The PDK used here is IHP SG13G2 with a modified .lib file: the timing, capacitance and power values were changed, while the .lef, .gds and wire RC files are unchanged. All results below are for the modified .lib, and differ from what the original PDK gives.

`src/rtl/clock_display.sv`:
```
// clock_display: six-digit multiplexed common-anode HH MM SS scanner; define CLOCK_DISPLAY_LZB_EN to blank a leading hour zero.
// Latency: an/seg are registered one clock after the scan index; hour/min/sec are snapshotted at every frame start.
// Backpressure: none; the scan free-runs and blank only gates the registered anodes/segments.
module clock_display #(
  parameter int SCAN_DIV = 1000
) (
  input  logic       clock,
  input  logic       reset,
  input  logic [4:0] hour,
  input  logic [5:0] min,
  input  logic [5:0] sec,
  input  logic       blank,
  output logic [5:0] an,
  output logic [6:0] seg
);
  localparam logic [15:0] DIV_LAST = 16'(SCAN_DIV - 1);

  logic [15:0] divcnt;
  logic [2:0]  d;
  logic        started;
  logic [4:0]  hour_s;
  logic [5:0]  min_s;
  logic [5:0]  sec_s;
  logic        div_wrap;
  logic        frame_start;
  logic [3:0]  digit;

  function automatic logic [6:0] decode(input logic [3:0] v);
    case (v)
      4'd0:    return 7'b1000000;
      4'd1:    return 7'b1111001;
      4'd2:    return 7'b0100100;
      4'd3:    return 7'b0110000;
      4'd4:    return 7'b0011001;
      4'd5:    return 7'b0010010;
      4'd6:    return 7'b0000010;
      4'd7:    return 7'b1111000;
      4'd8:    return 7'b0000000;
      4'd9:    return 7'b0010000;
      default: return 7'b1111111;
    endcase
  endfunction

  function automatic logic [3:0] tens(input logic [5:0] v);
    return 4'(v / 6'd10);
  endfunction

  function automatic logic [3:0] units(input logic [5:0] v);
    return 4'(v % 6'd10);
  endfunction

  assign div_wrap    = (divcnt == DIV_LAST);
  assign frame_start = !started || (div_wrap && d == 3'd5);

  // Digit selection reads only the snapshot, so a frame is always self-consistent.
  always_comb begin
    digit = 4'd0;
    case (d)
      3'd0:    digit = tens({1'b0, hour_s});
      3'd1:    digit = units({1'b0, hour_s});
      3'd2:    digit = tens(min_s);
      3'd3:    digit = units(min_s);
      3'd4:    digit = tens(sec_s);
      3'd5:    digit = units(sec_s);
      default: digit = 4'd0;
    endcase
`ifdef CLOCK_DISPLAY_LZB_EN
    if (d == 3'd0 && hour_s < 5'd10) digit = 4'd15;
`endif
  end

  always_ff @(posedge clock) begin
    if (reset) begin
      divcnt  <= '0;
      d       <= '0;
      started <= 1'b0;
      hour_s  <= '0;
      min_s   <= '0;
      sec_s   <= '0;
      an      <= 6'b111111;
      seg     <= 7'b1111111;
    end else begin
      if (frame_start) begin
        hour_s <= hour;
        min_s  <= min;
        sec_s  <= sec;
      end
      // The first cycle out of reset only loads the snapshot; scanning starts on the next.
      if (!started) begin
        started <= 1'b1;
      end else begin
        if (div_wrap) begin
          divcnt <= '0;
          d      <= (d == 3'd5) ? 3'd0 : d + 3'd1;
        end else begin
          divcnt <= divcnt + 16'd1;
        end
        an  <= blank ? 6'b111111 : ~(6'd1 << d);
        seg <= blank ? 7'b1111111 : decode(digit);
      end
    end
  end
endmodule

```
`config.mk`:
```
export PLATFORM = ihp-sg13g2
export DESIGN_NAME = clock_display
export DESIGN_NICKNAME = d
export VERILOG_FILES = /design/src/rtl/clock_display.sv
export SDC_FILE = /design/constraint.sdc
export NUM_CORES = 1
export LEC_CHECK = 0
export BUFFER_PORTS_ARGS = -buffer_cell sg13g2_buf_2
export CORE_MARGIN = 20
export CORE_UTILIZATION = 40
export DETAILED_ROUTE_END_ITERATION = 16
export GPL_TIMING_DRIVEN = 0
export LIB_FILES = /design/modified/sg13g2_stdcell_typ_1p20V_25C.lib
export PLACE_DENSITY = 0.7
export SYNTH_ARGS = -nofsm -noshare
export SYNTH_HDL_FRONTEND = slang
export SYNTH_SLANG_ARGS = --single-unit
export TNS_END_PERCENT = 10
```
`constraint.sdc`:
```
create_clock -name clock -period 1.2 [get_ports clock]
set_input_delay 0.06 -clock clock [delete_from_list [all_inputs] [get_ports clock]]
set_output_delay 0.06 -clock clock [all_outputs]
set_load 0.1 [all_outputs]
```
`ihp-sg13g2_excerpts/config.mk`:
```
# Excerpt of ihp-sg13g2/config.mk
# The design's config.mk overrides what is set with ?=.
export DONT_USE_CELLS += \
sg13g2_lgcp_1 \
sg13g2_sighold \
sg13g2_slgcp_1 \
sg13g2_dfrbp_2
export IO_PLACER_V ?= Metal2
export IO_PLACER_H ?= Metal3
export CORE_MARGIN ?= 17.5
export PLACE_DENSITY ?= 0.65
export MIN_ROUTING_LAYER    ?= Metal2
export MAX_ROUTING_LAYER    ?= Metal5
```
`ihp-sg13g2_excerpts/tech.lef`:
```
# Excerpt of ihp-sg13g2/lef/sg13g2_tech.lef
LAYER Metal1
  TYPE ROUTING ;
  DIRECTION HORIZONTAL ;
  PITCH 0.42 ;
  WIDTH 0.16 ;
END Metal1
LAYER Metal2
  TYPE ROUTING ;
  DIRECTION VERTICAL ;
  PITCH 0.48 ;
  WIDTH 0.20 ;
END Metal2
LAYER Metal3
  TYPE ROUTING ;
  DIRECTION HORIZONTAL ;
  PITCH 0.42 ;
  WIDTH 0.20 ;
END Metal3
LAYER Metal4
  TYPE ROUTING ;
  DIRECTION VERTICAL ;
  PITCH 0.48 ;
  WIDTH 0.20 ;
END Metal4
LAYER Metal5
  TYPE ROUTING ;
  DIRECTION HORIZONTAL ;
  PITCH 0.42 ;
  WIDTH 0.20 ;
END Metal5
# Excerpt of ihp-sg13g2/lef/sg13g2_stdcell.lef
SITE CoreSite
  CLASS CORE ;
  SIZE 0.48 BY 3.78 ;
END CoreSite
```
`ihp-sg13g2_excerpts/setRC.tcl`:
```
# Excerpt of ihp-sg13g2/setRC.tcl
# kohm/um and pF/um, for estimates until the routed wires are extracted.
set_layer_rc -layer Metal2 -resistance 2.53519E-03 -capacitance 1.69121E-04
set_layer_rc -layer Metal3 -resistance 1.54329E-03 -capacitance 1.82832E-04
set_layer_rc -layer Metal4 -resistance 6.31424E-04 -capacitance 1.66454E-04
set_layer_rc -layer Metal5 -resistance 6.84051E-04 -capacitance 8.57431E-05
set_wire_rc -signal -resistance 2.07259E-03 -capacitance 1.73072E-04
set_wire_rc -clock -resistance 2.48603E-03 -capacitance 1.44812E-04
```
`ihp-sg13g2_excerpts/modified/cells.lib`:
```
/* modified .lib (not the original values) */
/* Excerpt of the modified library that the flow read. It holds, for a selection of cell families,
   the type with the most instances after synthesis (run 1). Some cells of the worst setup path
   after synthesis (run 1) are included. Delay tables are given for some arcs of that path, cut to
   the rows and columns near its slews and loads. Of an arc's conditions, only those that set its
   delay on the path are kept. Further tables are examples, with their first few index points only.
   Everything else is left out. */
/* /design/modified/sg13g2_stdcell_typ_1p20V_25C.lib (modified) */
library (sg13g2_stdcell_typ_1p20V_25C) {
  delay_model : table_lookup;
  capacitive_load_unit (1,pf);
  leakage_power_unit : "1pW";
  time_unit : "1ns";
  voltage_unit : "1V";
  input_threshold_pct_fall : 50;
  input_threshold_pct_rise : 50;
  nom_voltage : 1.2;
  output_threshold_pct_fall : 50;
  output_threshold_pct_rise : 50;
  slew_lower_threshold_pct_fall : 20;
  slew_lower_threshold_pct_rise : 20;
  slew_upper_threshold_pct_fall : 80;
  slew_upper_threshold_pct_rise : 80;
  power_lut_template (POWER_7x7ds1) {
    variable_1 : input_transition_time;
    variable_2 : total_output_net_capacitance;
  }
  lu_table_template (TIMING_DELAY_7x7ds1) {
    variable_1 : input_net_transition;
    variable_2 : total_output_net_capacitance;
  }
  power_lut_template (passive_POWER_7x1ds1) {
    variable_1 : input_transition_time;
  }
  cell (sg13g2_a21oi_1) {
    area : 9.072;
    cell_leakage_power : 61.8176;
    pin (Y) {
      direction : "output";
      function : "!((A1*A2)+B1)";
    }
    pin (A1) {
      direction : "input";
      capacitance : 0.00268239;
    }
    pin (A2) {
      direction : "input";
      capacitance : 0.00271405;
    }
    pin (B1) {
      direction : "input";
      capacitance : 0.00256168;
    }
  }
  cell (sg13g2_a221oi_1) {
    area : 14.5152;
    pin (Y) {
      direction : "output";
      function : "!((A1*A2)+(B1*B2)+C1)";
      timing () {
        related_pin : "A1";
        timing_sense : negative_unate;
        timing_type : combinational;
        when : "(A2 * !B1 * !B2 * !C1)";
        cell_fall (TIMING_DELAY_7x7ds1) {
          index_1 ("0.0186, 0.0966, 0.174");
          index_2 ("0.001, 0.0234");
          values ( \
            "0.0292474, 0.0862986", \
            "0.0498355, 0.110308", \
            "0.0636798, 0.132252" \
          );
        }
      }
    }
    pin (A1) {
      direction : "input";
      capacitance : 0.00264023;
    }
    pin (A2) {
      direction : "input";
      capacitance : 0.0026722;
    }
    pin (B1) {
      direction : "input";
      capacitance : 0.00260283;
    }
    pin (B2) {
      direction : "input";
      capacitance : 0.00268833;
    }
    pin (C1) {
      direction : "input";
      capacitance : 0.00254175;
    }
  }
  cell (sg13g2_and2_1) {
    area : 9.072;
    cell_leakage_power : 75.6855;
    pin (X) {
      direction : "output";
      function : "(A*B)";
    }
    pin (A) {
      direction : "input";
      capacitance : 0.00269511;
    }
    pin (B) {
      direction : "input";
      capacitance : 0.00268829;
    }
  }
  cell (sg13g2_and2_2) {
    area : 10.8864;
    pin (X) {
      direction : "output";
      function : "(A*B)";
      timing () {
        related_pin : "B";
        timing_sense : positive_unate;
        timing_type : combinational;
        cell_rise (TIMING_DELAY_7x7ds1) {
          index_1 ("0.0966, 0.174");
          index_2 ("0.001, 0.0468");
          values ( \
            "0.0635926, 0.10522", \
            "0.0766422, 0.1192" \
          );
        }
      }
    }
    pin (A) {
      direction : "input";
      capacitance : 0.00269096;
    }
    pin (B) {
      direction : "input";
      capacitance : 0.00270641;
    }
  }
  cell (sg13g2_buf_1) {
    area : 7.2576;
    cell_leakage_power : 101.492;
    pin (X) {
      direction : "output";
      function : "A";
    }
    pin (A) {
      direction : "input";
      capacitance : 0.00269343;
    }
  }
  cell (sg13g2_buf_16) {
    area : 45.36;
    pin (X) {
      direction : "output";
      function : "A";
      timing () {
        related_pin : "A";
        timing_sense : positive_unate;
        timing_type : combinational;
        cell_rise (TIMING_DELAY_7x7ds1) {
          index_1 ("0.0186, 0.0966");
          index_2 ("0.001, 0.3744, 0.624");
          values ( \
            "0.0503726, 0.116948, 0.156603", \
            "0.084249, 0.151898, 0.19147" \
          );
        }
      }
    }
    pin (A) {
      direction : "input";
      capacitance : 0.0202894;
    }
  }
  cell (sg13g2_dfrbpq_1) {
    area : 48.9888;
    cell_leakage_power : 541.147;
    pin (Q) {
      direction : "output";
      function : "IQ";
      timing () {
        related_pin : "CLK";
        timing_sense : non_unate;
        timing_type : rising_edge;
        cell_rise (TIMING_DELAY_7x7ds1) {
          index_1 ("0.0186, 0.0966");
          index_2 ("0.001, 0.0234");
          values ( \
            "0.128176, 0.181676", \
            "0.158984, 0.212956" \
          );
        }
      }
    }
    pin (CLK) {
      direction : "input";
      capacitance : 0.0034344;
      internal_power () {
        rise_power (passive_POWER_7x1ds1) {
          index_1 ("0.0186, 0.0966");
          values ( \
            "0.0082851, 0.00799537" \
          );
        }
      }
    }
    pin (D) {
      direction : "input";
      capacitance : 0.00176033;
    }
    pin (RESET_B) {
      direction : "input";
      capacitance : 0.00630746;
    }
    ff (IQ,IQN) {
      clear : "RESET_B'";
      clocked_on : "CLK";
      next_state : "D";
    }
  }
  cell (sg13g2_inv_1) {
    area : 5.4432;
    cell_leakage_power : 64.2633;
    pin (Y) {
      direction : "output";
      function : "!(A)";
      timing () {
        related_pin : "A";
        timing_sense : negative_unate;
        timing_type : combinational;
        cell_rise (TIMING_DELAY_7x7ds1) {
          index_1 ("0.0186, 0.0966, 0.174");
          index_2 ("0.001, 0.0234, 0.039");
          values ( \
            "0.0106936, 0.0441464, 0.0666312", \
            "0.0207134, 0.0662371, 0.0896178", \
            "0.0257188, 0.0837356, 0.109843" \
          );
        }
      }
    }
    pin (A) {
      direction : "input";
      capacitance : 0.00275275;
    }
  }
  cell (sg13g2_mux2_1) {
    area : 18.144;
    cell_leakage_power : 177.364;
    pin (X) {
      direction : "output";
      function : "(!S*A0)+(S*A1)";
      timing () {
        related_pin : "A1";
        timing_sense : positive_unate;
        timing_type : combinational;
        cell_rise (TIMING_DELAY_7x7ds1) {
          index_1 ("0.0186, 0.0966, 0.174");
          index_2 ("0.001, 0.0234");
          values ( \
            "0.0503045, 0.100084", \
            "0.0726784, 0.12357", \
            "0.0876799, 0.140289" \
          );
        }
      }
      internal_power () {
        related_pin : "S";
        rise_power (POWER_7x7ds1) {
          index_1 ("0.0186, 0.0966");
          index_2 ("0.001, 0.0234, 0.039");
          values ( \
            "0.00907677, 0.00945737, 0.00948487", \
            "0.00898543, 0.00934673, 0.00940513" \
          );
        }
      }
    }
    pin (A0) {
      direction : "input";
      capacitance : 0.00289177;
    }
    pin (A1) {
      direction : "input";
      capacitance : 0.00299999;
    }
    pin (S) {
      direction : "input";
      capacitance : 0.00525232;
    }
  }
  cell (sg13g2_nand2_1) {
    area : 7.2576;
    cell_leakage_power : 57.6844;
    pin (Y) {
      direction : "output";
      function : "!(A*B)";
    }
    pin (A) {
      direction : "input";
      capacitance : 0.00328996;
    }
    pin (B) {
      direction : "input";
      capacitance : 0.00339506;
    }
  }
  cell (sg13g2_nand3b_1) {
    area : 12.7008;
    pin (Y) {
      direction : "output";
      function : "!(!A_N*B*C)";
      timing () {
        related_pin : "A_N";
        timing_sense : positive_unate;
        timing_type : combinational;
        cell_rise (TIMING_DELAY_7x7ds1) {
          index_1 ("0.0186, 0.0966");
          index_2 ("0.001, 0.0234");
          values ( \
            "0.0340429, 0.07409", \
            "0.0547751, 0.0952146" \
          );
        }
      }
    }
    pin (A_N) {
      direction : "input";
      capacitance : 0.00253372;
    }
    pin (B) {
      direction : "input";
      capacitance : 0.00338932;
    }
    pin (C) {
      direction : "input";
      capacitance : 0.00340842;
    }
  }
  cell (sg13g2_nor2_1) {
    area : 7.2576;
    cell_leakage_power : 85.4112;
    pin (Y) {
      direction : "output";
      function : "!(A+B)";
      internal_power () {
        related_pin : "B";
        rise_power (POWER_7x7ds1) {
          index_1 ("0.0186, 0.0966, 0.174");
          index_2 ("0.001, 0.0234, 0.039");
          values ( \
            "0.00285555, 0.00338965, 0.00339286", \
            "0.00274891, 0.00306585, 0.00311126", \
            "0.0029459, 0.00303757, 0.00306191" \
          );
        }
      }
    }
    pin (A) {
      direction : "input";
      capacitance : 0.00367922;
    }
    pin (B) {
      direction : "input";
      capacitance : 0.00353206;
    }
  }
  cell (sg13g2_nor4_2) {
    area : 21.7728;
    pin (Y) {
      direction : "output";
      function : "!(A+B+C+D)";
      timing () {
        related_pin : "A";
        timing_sense : negative_unate;
        timing_type : combinational;
        cell_rise (TIMING_DELAY_7x7ds1) {
          index_1 ("0.0186, 0.0966");
          index_2 ("0.001, 0.0468");
          values ( \
            "0.0600502, 0.208502", \
            "0.0737964, 0.222545" \
          );
        }
      }
    }
    pin (A) {
      direction : "input";
      capacitance : 0.00696824;
    }
    pin (B) {
      direction : "input";
      capacitance : 0.00691776;
    }
    pin (C) {
      direction : "input";
      capacitance : 0.00686319;
    }
    pin (D) {
      direction : "input";
      capacitance : 0.0066961;
    }
  }
  cell (sg13g2_o21ai_1) {
    area : 9.072;
    cell_leakage_power : 102.578;
    pin (Y) {
      direction : "output";
      function : "!((A1+A2)*B1)";
      timing () {
        related_pin : "A1";
        timing_sense : negative_unate;
        timing_type : combinational;
        cell_rise (TIMING_DELAY_7x7ds1) {
          index_1 ("0.0186, 0.0966, 0.174");
          index_2 ("0.001, 0.0234, 0.039");
          values ( \
            "0.0401049, 0.134176, 0.19859", \
            "0.057209, 0.153619, 0.218203", \
            "0.0683304, 0.170259, 0.235079" \
          );
        }
      }
    }
    pin (A1) {
      direction : "input";
      capacitance : 0.0030344;
    }
    pin (A2) {
      direction : "input";
      capacitance : 0.00300654;
    }
    pin (B1) {
      direction : "input";
      capacitance : 0.00288867;
    }
  }
  cell (sg13g2_or2_1) {
    area : 9.072;
    cell_leakage_power : 83.8734;
    pin (X) {
      direction : "output";
      function : "(A+B)";
      timing () {
        related_pin : "A";
        timing_sense : positive_unate;
        timing_type : combinational;
        cell_rise (TIMING_DELAY_7x7ds1) {
          index_1 ("0.0186, 0.0966");
          index_2 ("0.001, 0.0234, 0.039");
          values ( \
            "0.0417114, 0.0905323, 0.122673", \
            "0.0692125, 0.118421, 0.1506" \
          );
        }
      }
    }
    pin (A) {
      direction : "input";
      capacitance : 0.0021725;
    }
    pin (B) {
      direction : "input";
      capacitance : 0.00202147;
    }
  }
  cell (sg13g2_tiehi) {
    area : 7.2576;
    cell_leakage_power : 32.517;
    pin (L_HI) {
      direction : "output";
      function : "1";
    }
  }
  cell (sg13g2_xnor2_1) {
    area : 14.5152;
    cell_leakage_power : 109.07;
    pin (Y) {
      direction : "output";
      function : "!(A^B)";
      timing () {
        related_pin : "A";
        timing_sense : non_unate;
        timing_type : combinational;
        cell_rise (TIMING_DELAY_7x7ds1) {
          index_1 ("0.0186, 0.0966, 0.174");
          index_2 ("0.001, 0.0234");
          values ( \
            "0.0337256, 0.115577", \
            "0.0508014, 0.135521", \
            "0.0614093, 0.152748" \
          );
        }
      }
    }
    pin (A) {
      direction : "input";
      capacitance : 0.00624019;
    }
    pin (B) {
      direction : "input";
      capacitance : 0.00564802;
    }
  }
}
```
# results with the modified .lib
# ---- Word level (Yosys, flattened, before mapping)
# Memories as Yosys holds them, arrays and structs flattened.
# Index checks and enable logic that the tools add are counted.
dict set report classes {
  eq_ne 6
  muxes 6
  n_shift 1
  bitwise 1
  reduce_logical 5
  div_mod_pow 6
  addsub 2
}
# op n
set ops {}
lappend ops {{$pmux 4 s6} 1}
lappend ops {{$add 16x1->16 const B} 1}
lappend ops {{$eq 16x10->1 const B} 1}
lappend ops {{$mux 16} 1}
lappend ops {{$div 6x4->6 const B} 2}
lappend ops {{$mod 6x4->6 const B} 2}
lappend ops {{$mux 7} 1}
lappend ops {{$div 5x4->6 const B} 1}
lappend ops {{$eq 3x2->1 const B} 2}
lappend ops {{$eq 3x3->1 const B} 2}
lappend ops {{$mod 5x4->6 const B} 1}
lappend ops {{$mux 6} 1}
lappend ops {{$not 6->6} 1}
lappend ops {{$shl 1x3->6 const A} 1}
lappend ops {{$add 3x1->3 const B} 1}
lappend ops {{$eq 3x1->1 const B} 1}
lappend ops {{$logic_not 3->1} 1}
lappend ops {{$mux 3} 1}
lappend ops {{$reduce_and 2->1} 1}
lappend ops {{$logic_and 1x1->1} 1}
lappend ops {{$logic_not 1->1} 1}
lappend ops {{$logic_or 1x1->1} 1}
lappend ops {{$mux 1} 1}
dict set report word_totals {
  regBits 50
  input_bits 20
  romBits 112
  output_inout_bits 13
  n_memories 1
}
# name depth word_bits read_ports rd_clocked_by_memory_dff wr line
set mem_list {}
lappend mem_list {{(name not given)} 16 7 1 0 0 29} ;# case (v)

# ---- Depth between registers and ports, before layout
# Gate-level depths: netlist (run 1).
# An unclocked memory read counts as a cell.
dict set report depth {
  word_depth 4
  mapped_depth 11
  depth_no_buf 9
}

# ---- Least setup slack after synthesis (run 1)
# OpenSTA, ideal clock, no wires.
dict set report synth_timing {
  path_kind {register to register}
  start {reg d[1]}
  end {reg seg[6]}
  stages_incl_launch_ff 12
  path_slack_ps 96
  arrival_time_ps 1001
  n_path_buf 2
  setup_ps 104
  period_less_slack_ps 1104
  path_cell_list {dfrbpq_1 > buf_16 > buf_16 > nand3b_1 > a21oi_2 > nor4_2 > and2_2 > mux2_1 > a221oi_1 > nor3_2 > mux2_1 > a221oi_1}
}
dict set report synth_via {
  elab_chain_len 4
  elab_cells_between_ends 9
  cone_classes {eq/ne: 5; mux: 2; reduce/logical: 1; memory: 1}
}
# item line
set synth_rtl {}
lappend synth_rtl {{from (decl)} 19} ;# logic [2:0] d;
lappend synth_rtl {{from (signal assigned)} 94} ;# d <= (d == 3'd5) ? 3'd0 : d + 3'd1;
lappend synth_rtl {{$eq 3x3->1 (tied with other cells)} 58} ;# case (d)
lappend synth_rtl {{$pmux 4 s6 *} 58}
lappend synth_rtl {{$mem_v2 16x7 *} n/a}
lappend synth_rtl {{$mux 7 *} 99} ;# seg <= blank ? 7'b1111111 : decode(digit);
lappend synth_rtl {{to (signal assigned)} 99}
lappend synth_rtl {{to (decl)} 14} ;# output logic [6:0] seg
# Every way passes the cells marked *; elsewhere a longest branch is shown, timed or not.
# A chain may end at the register's enable or synchronous reset.

# ---- Final worst setup path (run 1)
dict set report layout_timing {
  start {reg d[1]}
  end {reg seg[3]}
}
# The elaborated chain is that of the path after synthesis.

# ---- The excerpt's cells in the synthesized netlist (run 1)
# cell n total_area_um2
set synth_cell_usage {}
lappend synth_cell_usage {dfrbpq_1 50 2449.4}
lappend synth_cell_usage {nor2_1 40 290.3}
lappend synth_cell_usage {o21ai_1 27 244.9}
lappend synth_cell_usage {nand2_1 24 174.2}
lappend synth_cell_usage {and2_1 22 199.6}
lappend synth_cell_usage {mux2_1 19 344.7}
lappend synth_cell_usage {a21oi_1 17 154.2}
lappend synth_cell_usage {inv_1 15 81.6}
lappend synth_cell_usage {xnor2_1 13 188.7}
lappend synth_cell_usage {a221oi_1 8 116.1}
lappend synth_cell_usage {nand3b_1 8 101.6}
lappend synth_cell_usage {or2_1 8 72.6}
lappend synth_cell_usage {buf_1 8 58.1}
lappend synth_cell_usage {buf_16 2 90.7}
lappend synth_cell_usage {nor4_2 1 21.8}
lappend synth_cell_usage {and2_2 1 10.9}
lappend synth_cell_usage {tiehi 1 7.3}
lappend synth_cell_usage {{other types (20)} 92 1050.4}
lappend synth_cell_usage {total 356 5657.2}

# ---- Worst setup path after synthesis (run 1), arc by arc
# OpenSTA, ideal clock, no wires.
dict set report synth_launch {
  path_kind {register to register}
  launch_clk_at_ns 0.0000
}
# cell arc edge_in_out input_transition_ns fanout load_cap_pF cell_delay_ns
set synth_arcs {}
lappend synth_arcs {dfrbpq_1 CLK->Q rise->rise 0.0000 1 0.0206 0.1676}
lappend synth_arcs {buf_16 A->X rise->rise 0.0758 9 0.0458 0.0833}
lappend synth_arcs {buf_16 A->X rise->rise 0.0251 10 0.0283 0.0580}
lappend synth_arcs {nand3b_1 A_N->Y rise->rise 0.0192 1 0.0055 0.0422}
lappend synth_arcs {a21oi_2 A2->Y rise->fall 0.0279 1 0.0070 0.0325}
lappend synth_arcs {nor4_2 A->Y fall->rise 0.0234 6 0.0199 0.1220}
lappend synth_arcs {and2_2 B->X rise->rise 0.1215 5 0.0176 0.0830}
lappend synth_arcs {mux2_1 A1->X rise->rise 0.0301 1 0.0026 0.0572}
lappend synth_arcs {a221oi_1 A1->Y rise->fall 0.0210 1 0.0070 0.0451}
lappend synth_arcs {nor3_2 B->Y fall->rise 0.0495 8 0.0304 0.1117}
lappend synth_arcs {mux2_1 S->X rise->fall 0.1204 1 0.0026 0.1247}
lappend synth_arcs {a221oi_1 A2->Y fall->rise 0.0263 1 0.0018 0.0731}
dict set report synth_capture {
  arrival_time_ns 1.0006
  required_time_ns 1.0964
  path_slack_ns 0.0958
}

# results with the modified .lib
==> results of run 1 <==
per-layer routing:
metal	routed length, µm	vias up	share of wire [%]	track usage, %
Metal5	34	-	0.29	0
Metal4	894	6	7.6	0
Metal3	5250	141	45	10.0
Metal2	5570	1281	47	15.0
Metal1	-	1499	-	-
critical path, stage by stage (launching register included):
cell	delay (ps)
dfrbpq_2	180
buf_16	80
buf_16	60
buf_16	60
nand2b_1	40
o21ai_1	40
a221oi_1	180
a21oi_1	70
o21ai_1	90
nand3_1	100
buf_4	100
inv_1	40
nand4_1	70
nand4_1	30
flip-flops by register name (all words and copies together) (netlist names):
name	cells
seg	7
sec_s	6
divcnt	16
started	1
d	3
hour_s	5
min_s	6
an	6
synthesized netlist by cell type, drive strengths merged (2+ instances only):
cell type	n
nand3b	8
a221oi	8
a22oi	3
xnor2	13
buf	20
inv	15
and2	23
nand3	15
nand2	24
nor3	10
nand4	9
nor4	8
dfrbpq	50
o21ai	27
mux2	19
or2	9
a21oi	19
nor2	41
nand2b	13
xor2	9
and3	2
or3	6
final timing paths:
path | start | end | slack, ps | cells past startpoint
max | d[1] | seg[3] | -30 | 13
min | reset | min_s[5] | 9 | 3
max reg2reg | d[1] | seg[3] | -30 | 13
min reg2reg | seg[2] | seg[2] | 220 | 2
what timing repair did:
item	in CTS	in global routing
setup endpoints to repair	24	14
pin swaps	12	19
setup buffers	15	14
hold endpoints to repair	3	1
hold buffers	3	1
resized for setup	43	14
final cells by class:
cell class | instances | area [µm²]
tie cells | 50 | 363
multi-input cells | 270 | 2860
fillers | 769 | 6150
inverters | 15 | 83.5
clock buffers | 15 | 185
plain buffers | 16 | 321
repair buffers | 81 | 1030
flip-flops and latches | 50 | 2450
power by group through the flow:
| stage | clock network (mW) | registers [mW] | logic, mW |
|---|---|---|---|
| 2_1_floorplan | 0 | 1.79 | 0.182 |
| 3_3_place_gp | 0 | 1.75 | 0.300 |
| 3_5_place_dp | 0 | 1.75 | 0.314 |
| 4_1_cts | 0.849 | 1.72 | 0.350 |
| 5_1_grt | 0.908 | 1.73 | 0.399 |
| 6_report | 0.820 | 1.73 | 0.371 |
logic make-up after synthesis:
logic type	synth area share [%]
other cells	0.128
mux	6.09
buf+inv	6.74
compound gates	10.4
flops	43.3
xor+xnor	5.64
simple gates	27.7
==> results.md, run 1 <==
* Fin worst setup slack at -32.9 ps
* First-pass GRT wire length at 18000 µm
* DR vias at 2927
* Combinational share of power at 12.7%
* Yosys cell types at 37
* Initial DRT Pass Iterations at 4
* Worst hold slack at 8.55 ps
* Sw Ratio at 23.3%
* Placed cell area at 6430 µm²
* Pwr Density at 400 nW/µm²
* RSZ-0062 raised after global routing: yes
* Max-slew violations at 0
* Share of layout cells above drive strength 1 at 18.5%
* Syn Inst Count at 356
* Pint at 2.24 mW
* CTS tree: done
* H-Tree Depth at 3
* Most common cell after layout, fill and taps aside: tiehi
* Post-route cell area at 7300 µm²
* Worst-path clk slew at 50 ps
* Area contributors post-synth: dfrbpq_1 43%, mux2_1 6.1%, nor2_1 5.1%
* Area growth syn-to-layout at 29.0%
* Placed cell count at 454
* Leakage at 272 nW
* Routed wire length at 11700 µm
* Commonest cells after routing, fill and taps aside: 50 x tiehi, 47 x dfrbpq_1, 43 x buf_2
* Highest clock rate at 811 MHz
* Die Area at 25300 µm²
* Max cap viols at 0
* Fin crit share at 103%
* WL/cell at 23.6 µm
* Class of the worst hold path: input pin to flip-flop
* CP required at 1320 ps
* Seq/Total Area, Yosys at 43.3%
* Final cell count without fillers at 497
* Clk_skew at 10.4 ps
* Inserted Diodes at 0
* CP Max Fanout at 8
* Die Height at 159 µm
* Antenna violations before repair at 0
* Crit path launch type: flip-flop
* Floorplan Core Area at 13400 µm²
* Most used DFF post-synth: dfrbpq_1
* CP Data Arrival Time at 1360 ps
* Failing checks: negative setup slack
* Total gr overflow at 0
* Total clock sinks at 50
* Rows at 30
* Synth area leader: dfrbpq_1
* Via density at 5.89
* Post-synth top area share at 43.3%
* Endpoint class of the critical path: flip-flop
* # nets final at 513
* Hpwl dp at 8400 µm
* Slew HR at 91.5%
* Tap Cells at 0
* # IOs at 33
* Root buffer cell: buf_4
* Crit path time final at 1230 ps
* Total routing usage reported by global routing at 6.10%
* Final ANT Viol Nets at 0
* Warnings, synthesis at 1
* Tot Pwr at 2.92 mW
* Syn Std Cell Area at 5660 µm²
* Initial core utilization at 42.1%
* Cts bufs inserted at 9
* Detailed Route Iter0 Violations at 199
* Post-Syn Area per Cell at 15.9 µm²
* CTS max path bufs at 2
* Status: finished, violations left
* Sw power at 0.680 mW
* Die W at 159 µm
* Post-route setup TNS at -128 ps
* Fin util at 54.3%
* Routability congestion estimate at 0.517
* Final Setup Violations at 6
* Worst-Skew Late Latency at 230 ps
* Vias in the first global route at 2923
* Clk pwr share at 28.1%
* Worst slew pin tran at 214 ps
* Synthesis-stage register bit count at 50
* Reg power frac at 59.2%
* DR DRC count at 0
* Peak supply drop at 0.00478 V
* Fin. Hold Viols at 0
* Crit path kind: flip-flop to flip-flop
* Port Buffers at 32
* Largest net degree at the start of global routing at 9
* Max-fanout violation count at 0
* Pre-CTS WS at -567 ps
No activity file was read; power rests on OpenSTA's default activity.
==> run 2: changes to the inputs <==
--- a/config.mk
+++ b/config.mk
@@ -6,6 +6,7 @@
 export NUM_CORES = 1
 export LEC_CHECK = 0
 export BUFFER_PORTS_ARGS = -buffer_cell sg13g2_buf_2
+export CORE_ASPECT_RATIO = 2
 export CORE_MARGIN = 20
 export CORE_UTILIZATION = 40
 export DETAILED_ROUTE_END_ITERATION = 16
# results with the modified .lib
==> results.md, run 2 (synthesized netlist as in run 1, its figures left out) <==
* Peak supply drop at 0.00325 V (-32%)
* DR DRC count at 0 (unchanged)
* Class of the worst hold path: input pin to flip-flop
* Antenna violations before repair at 0 (unchanged)
* Sw Ratio at 22.4% (-0.95 points)
* Share of layout cells above drive strength 1 at 18.4% (-0.16 points)
* Combinational share of power at 10.9% (-1.8 points)
* Max-fanout violation count at 0 (unchanged)
* DR vias at 2896 (-1.1%)
* Root buffer cell: buf_8
* Tap Cells at 0 (unchanged)
* Largest net degree at the start of global routing at 9 (unchanged)
* Wl on Metal2 at 7310 µm (+31%)
* Area growth syn-to-layout at 26.5%
* Crit path kind: flip-flop to flip-flop
* Pwr Density at 452 nW/µm² (+13%)
* Final Setup Violations at 7 (+1)
* Total gr overflow at 0 (unchanged)
* Initial DRT Pass Iterations at 4 (unchanged)
* H-Tree Depth at 3 (unchanged)
* WL/cell at 24.1 µm (+2.2%)
* Routability congestion estimate at 0.472 (-8.8%)
* Worst-Skew Late Latency at 170 ps (-60 ps)
* Layout fillers at 774 (+0.65%)
* Biggest regs: divcnt: 16 flops, seg: 7 flops
* # nets final at 501 (-2.3%)
* Worst slew pin tran at 204 ps (-9.58 ps)
* Cts bufs inserted at 9 (unchanged)
* Total clock sinks at 50 (unchanged)
* Slew HR at 91.9% (+0.38 points)
* # IOs at 33 (unchanged)
* Commonest cells after routing, fill and taps aside: 50 x tiehi, 48 x dfrbpq_1, 44 x buf_2
* Pre-CTS WS at -636 ps (-68.7 ps)
* CTS max path bufs at 2 (unchanged)
* Max FFs per register at 16 (unchanged)
* Crit path time final at 1280 ps (+45.9 ps)
* Metal3 WL at 3610 µm (-31%)
* Hpwl dp at 9140 µm (+8.8%)
* Detailed Route Iter0 Violations at 130 (-35%)
* Clk_skew at 5.03 ps (-5.38 ps)
* CP Data Arrival Time at 1350 ps (about the same)
* Initial core utilization at 41.7% (-0.40 points)
* Vias in the first global route at 2808 (-3.9%)
* Final cell count without fillers at 485 (-2.4%)
* Pint at 2.51 mW (+12%)
* First-pass GRT wire length at 18500 µm (+3.2%)
* Port Buffers at 32 (unchanged)
* Failing checks: negative setup slack
* Die Area at 25800 µm² (+2.3%)
* Wire length on Metal4 at 792 µm (-11%)
* Placed cell count at 454 (unchanged)
* Floorplan Core Area at 13600 µm² (+0.97%)
* Post-cts hold buffer count at 0 (-3)
* Reg power frac at 53.6% (-5.6 points)
* Leakage at 281 nW (+3.2%)
* Largest Register: divcnt
* Final ANT Viol Nets at 0 (unchanged)
* Max-slew violations at 0 (unchanged)
* CP required at 1270 ps (-50 ps)
* CP Max Fanout at 8 (unchanged)
* Sw power at 0.724 mW (+6.5%)
* RSZ-0062 raised after global routing: yes
* Max cap viols at 0 (unchanged)
* Die Height at 208 µm (+31%)
* Fin. Hold Viols at 0 (unchanged)
* Fin worst setup slack at -78.8 ps (-45.9 ps)
* Endpoint class of the critical path: flip-flop
* Status: finished, violations left
* Rows at 43 (+43%)
* Highest clock rate at 782 MHz (-3.6%)
* Most common cell after layout, fill and taps aside: tiehi
* Crit path launch type: flip-flop
* Die W at 124 µm (-22%)
* Routed wire length at 11700 µm (-0.27%)
* Clk pwr share at 35.5% (+7.4 points)
* Worst-path clk slew at 30 ps (-20 ps)
* Fin crit share at 107% (+3.8 points)
* Via density at 5.97 (+1.4%)
* CTS tree: done
* Top Layer Used: Metal5
* Inserted Diodes at 0 (unchanged)
* Total routing usage reported by global routing at 6.62% (+0.51 points)
run 2: routing by layer:
layer / global-route usage (%) / vias to the layer above
Metal5: 0 / -
Metal2: 20.7 / 1302
Metal1: - / 1476
Metal3: 7.24 / 116
Metal4: 0.555 / 2
run 2: what timing repair did:
item	4_1_cts	5_1_grt
pin swaps	8	7
endpoints found under the setup margin	24	16
setup buffers	17	0
gates resized for setup	39	9
run 2: critical path, cell delays in order (launching register included):
cell and delay, ps:
dfrbpq_2 170, buf_16 70, buf_16 60, buf_16 60
buf_8 60, nand3b_1 50, a21oi_2 40, nor4_2 120
buf_2 100, nor2_1 30, or3_1 110, nand4_1 30
buf_4 90, nand2b_1 40, mux2_1 70, a221oi_1 70
run 2: power groups by stage:
stage	Combinational, mW	Clock [mW]	Sequential [mW]
4_1_cts	0.343	1.18	1.73
6_report	0.354	1.15	1.73
3_3_place_gp	0.305	0	1.75
2_1_floorplan	0.182	0	1.79
3_5_place_dp	0.316	0	1.75
5_1_grt	0.386	1.23	1.74
run 2: worst paths after layout:
| kind | cells past startpoint | slack [ps] | startpoint | end |
|---|---|---|---|---|
| worst max-delay path | 15 | -80 | d[1] | seg[6] |
| worst min-delay path | 3 | 20 | hour[2] | hour_s[2] |
| worst max register to register | 15 | -80 | d[1] | seg[6] |
| worst min register to register | 2 | 220 | seg[5] | seg[5] |
run 2: cell type report:
class | count | area [µm²] | area share (%)
inverter | 15 | 85.3 | 1.19
buffer | 20 | 381 | 5.32
multi-input combinational | 270 | 2830 | 39.5
tie | 50 | 363 | 5.07
clock buffer | 15 | 267 | 3.73
sequential | 50 | 2450 | 34.3
timing repair buffer | 65 | 780 | 10.9
run 2: stage by stage:
stage          setup TNS (ps)  instance area [µm²]  util (%)  hold slack, ps  power (mW)
3_3_place_gp            -44.1                 6300      46.4             188        2.05
5_1_grt                 -1030                 7160      52.7            5.37        3.35
2_1_floorplan               0                 6010         -             130        1.97
6_report                 -469                 7160      52.7            18.6        3.24
4_1_cts                  -448                 7040      51.9            6.85        3.26
3_5_place_dp            -9200                 6430      47.3             192        2.06
==> run 3: changes to the inputs <==
--- a/config.mk
+++ b/config.mk
@@ -6,13 +6,15 @@
 export NUM_CORES = 1
 export LEC_CHECK = 0
 export BUFFER_PORTS_ARGS = -buffer_cell sg13g2_buf_2
+export CELL_PAD_IN_SITES_DETAIL_PLACEMENT = 0
+export CELL_PAD_IN_SITES_GLOBAL_PLACEMENT = 1
 export CORE_ASPECT_RATIO = 2
 export CORE_MARGIN = 20
 export CORE_UTILIZATION = 40
 export DETAILED_ROUTE_END_ITERATION = 16
 export GPL_TIMING_DRIVEN = 0
 export LIB_FILES = /design/modified/sg13g2_stdcell_typ_1p20V_25C.lib
-export PLACE_DENSITY = 0.7
+export PLACE_DENSITY = 0.82
 export SYNTH_ARGS = -nofsm -noshare
 export SYNTH_HDL_FRONTEND = slang
 export SYNTH_SLANG_ARGS = --single-unit
# results with the modified .lib
==> results.md, run 3 (synthesized netlist as in run 1, its figures left out) <==
* Worst-Skew Late Latency at 160 ps (about the same)
* Class of the worst hold path: input pin to flip-flop
* Share of layout cells above drive strength 1 at 19.4% (+1.0 points)
* Placed cell area at 6430 µm² (unchanged)
* Pint at 2.52 mW (+0.28%)
* Hold path startpoint: hour[2]
* Tot Pwr at 3.25 mW (+0.46%)
* Commonest cells after routing, fill and taps aside: 50 x tiehi, 47 x dfrbpq_1, 45 x buf_2
* Biggest regs: divcnt: 16 flops, seg: 7 flops
* Fin crit share at 101% (-5.3 points)
* Sw power at 0.732 mW (+1.1%)
* Crit path time final at 1210 ps (-64.1 ps)
* Combinational share of power at 11.3% (+0.4 points)
* Floorplan Core Area at 13600 µm² (unchanged)
* Worst path max stage delay at 150 ps (-20 ps)
* DR vias at 2867 (-1.0%)
* Detailed Route Iter0 Violations at 158 (+22%)
* Hpwl dp at 9460 µm (+3.4%)
* Inserted Diodes at 0 (unchanged)
* Reg2reg end: seg[5]
* WL/cell at 24.7 µm (+2.2%)
* Slew HR at 91.5% (-0.36 points)
* Largest net degree at the start of global routing at 9 (unchanged)
* CP Data Arrival Time at 1270 ps (-80 ps)
* Highest clock rate at 823 MHz (+5.3%)
* Fin. Hold Viols at 0 (unchanged)
* # IOs at 33 (unchanged)
* Die Area at 25800 µm² (unchanged)
* CP required at 1260 ps (about the same)
* Cell mode on critical path: buf_16
* Final ANT Viol Nets at 0 (unchanged)
* Post-route setup TNS at -62.3 ps (+407 ps)
* Clk pwr share at 35.5% (about the same)
* Area growth syn-to-layout at 30.0%
* Slowest cell on the critical path: dfrbpq_2
* Max-slew violations at 0 (unchanged)
* Tap Cells at 0 (unchanged)
* Max cap viols at 0 (unchanged)
* RSZ-0062 raised after global routing: yes
* Crit path kind: flip-flop to flip-flop
* Die Height at 208 µm (unchanged)
* Clk_skew at 2.39 ps (-2.64 ps)
* H-Tree Depth at 3 (unchanged)
* Leakage at 279 nW (-0.60%)
* Final Setup Violations at 6 (-1)
* DR DRC count at 0 (unchanged)
* Initial core utilization at 41.7% (unchanged)
* Max-fanout violation count at 0 (unchanged)
* Reg2reg start: d[0]
* Vias in the first global route at 2805 (-0.11%)
* Crit path launch type: flip-flop
* WHS Path Cells at 3 (unchanged)
* CP Cell Sequence: buf_8 -> buf_8 -> buf_16 -> buf_16 -> buf_16 -> a221oi_1 -> a21oi_1 -> o21ai_1 -> nand3_1 -> buf_4 -> inv_1 -> o21ai_1 -> a221oi_1
* Antenna violations before repair at 0 (unchanged)
* Worst slew pin tran at 213 ps (+8.95 ps)
* Peak supply drop at 0.00442 V (+36%)
* Max FFs per register at 16 (unchanged)
* Cts bufs inserted at 9 (unchanged)
* Reg power frac at 53.3% (-0.3 points)
* Die W at 124 µm (unchanged)
* Via density at 5.78 (-3.2%)
* # nets final at 512 (+2.2%)
* Total routing usage reported by global routing at 6.59% (-0.024 points)
* Root buffer cell: buf_8
* Status: finished, violations left
* Worst hold slack at 21.9 ps (+3.34 ps)
* Failing checks: negative setup slack
* R2r worst-path depth at 13 (-2)
* Fin util at 54.2% (+1.4 points)
* First-pass GRT wire length at 18500 µm (about the same)
* WHS Endpoint: hour_s[2]
* Reg2Reg Setup Slack at -10 ps (+60 ps)
* Post-route cell area at 7350 µm² (+2.7%)
* Fin worst setup slack at -14.6 ps (+64.1 ps)
* Worst-path clk slew at 30 ps (about the same)
* Endpoint class of the critical path: flip-flop
* Total gr overflow at 0 (unchanged)
* CP Max Fanout at 8 (unchanged)
* Routed wire length at 12200 µm (+4.5%)
* Most common cell after layout, fill and taps aside: tiehi
* Rows at 43 (unchanged)
* Port Buffers at 32 (unchanged)
* Largest Register: divcnt
* CTS max path bufs at 2 (unchanged)
* Sw Ratio at 22.5% (+0.13 points)
* Pwr Density at 442 nW/µm² (-2.2%)
* Total clock sinks at 50 (unchanged)
* CTS tree: done
* Initial DRT Pass Iterations at 4 (unchanged)
* Routability congestion estimate at 0.477 (+1.1%)
[run 3: cell count changes in the layout (fill, tap and decap cells not counted), sizes merged]
cell  before  now
buf      100  111
[run 3: repair_timing]
| action | in CTS | in global routing |
|---|---|---|
| setup buffers | 22 | 7 |
| hold buffers | 0 | 0 |
| pin swaps | 18 | 16 |
| gates resized for setup | 43 | 18 |
| endpoints found under the setup margin | 24 | 19 |
[run 3: routing by layer]
layer   up-vias  track usage, %  routed length [µm]  share of wire, %
Metal4        0            1.04                1110               9.1
Metal2     1247            20.3                7320                60
Metal3      116            7.10                3810                31
Metal5        -               0                   0                 0
Metal1     1504               -                   -                 -
[run 3: worst max-delay path: cells and delay by family (launching register included)]
kind	cells	cell delay (ps)
AO/OA/AOI/OAI	5	390
AND/OR/NAND/NOR	1	100
buffers and inverters	7	460
flip-flops	1	150
[run 3: how the worst max path moves through the flow]
stage | start | to | slack, ps | cells past startpoint
finish | d[0] | seg[5] | -10 | 13
floorplan | d[1] | seg[6] | 100 | 11
global route | d[1] | seg[0] | -110 | 13
CTS | d[1] | seg[4] | -40 | 14
global placement | d[1] | seg[6] | -50 | 11
detailed placement | d[0] | min_s[3] | -640 | 13
[run 3: cell type report]
type | instances | area (µm²)
inverter | 15 | 83.5
tie | 50 | 363
multi-input combinational | 270 | 2850
sequential | 50 | 2450
timing repair buffer | 77 | 963
buffer | 19 | 368
fill | 763 | 6220
clock buffer | 15 | 267
[run 3: per-stage QoR]
stage	instances	setup WS, ps
detailed placement	454	-642
global route	496	-112
CTS	490	-39.5
floorplan	405	95.8
finish	496	-14.6
global placement	437	-45.9
[run 3: power groups by stage]
| stage | combinational, mW | sequential, mW | clock, mW |
|---|---|---|---|
| 4_1_cts | 0.353 | 1.73 | 1.18 |
| 3_5_place_dp | 0.321 | 1.75 | 0 |
| 2_1_floorplan | 0.182 | 1.79 | 0 |
| 6_report | 0.367 | 1.73 | 1.15 |
| 5_1_grt | 0.400 | 1.74 | 1.24 |
| 3_3_place_gp | 0.308 | 1.75 | 0 |
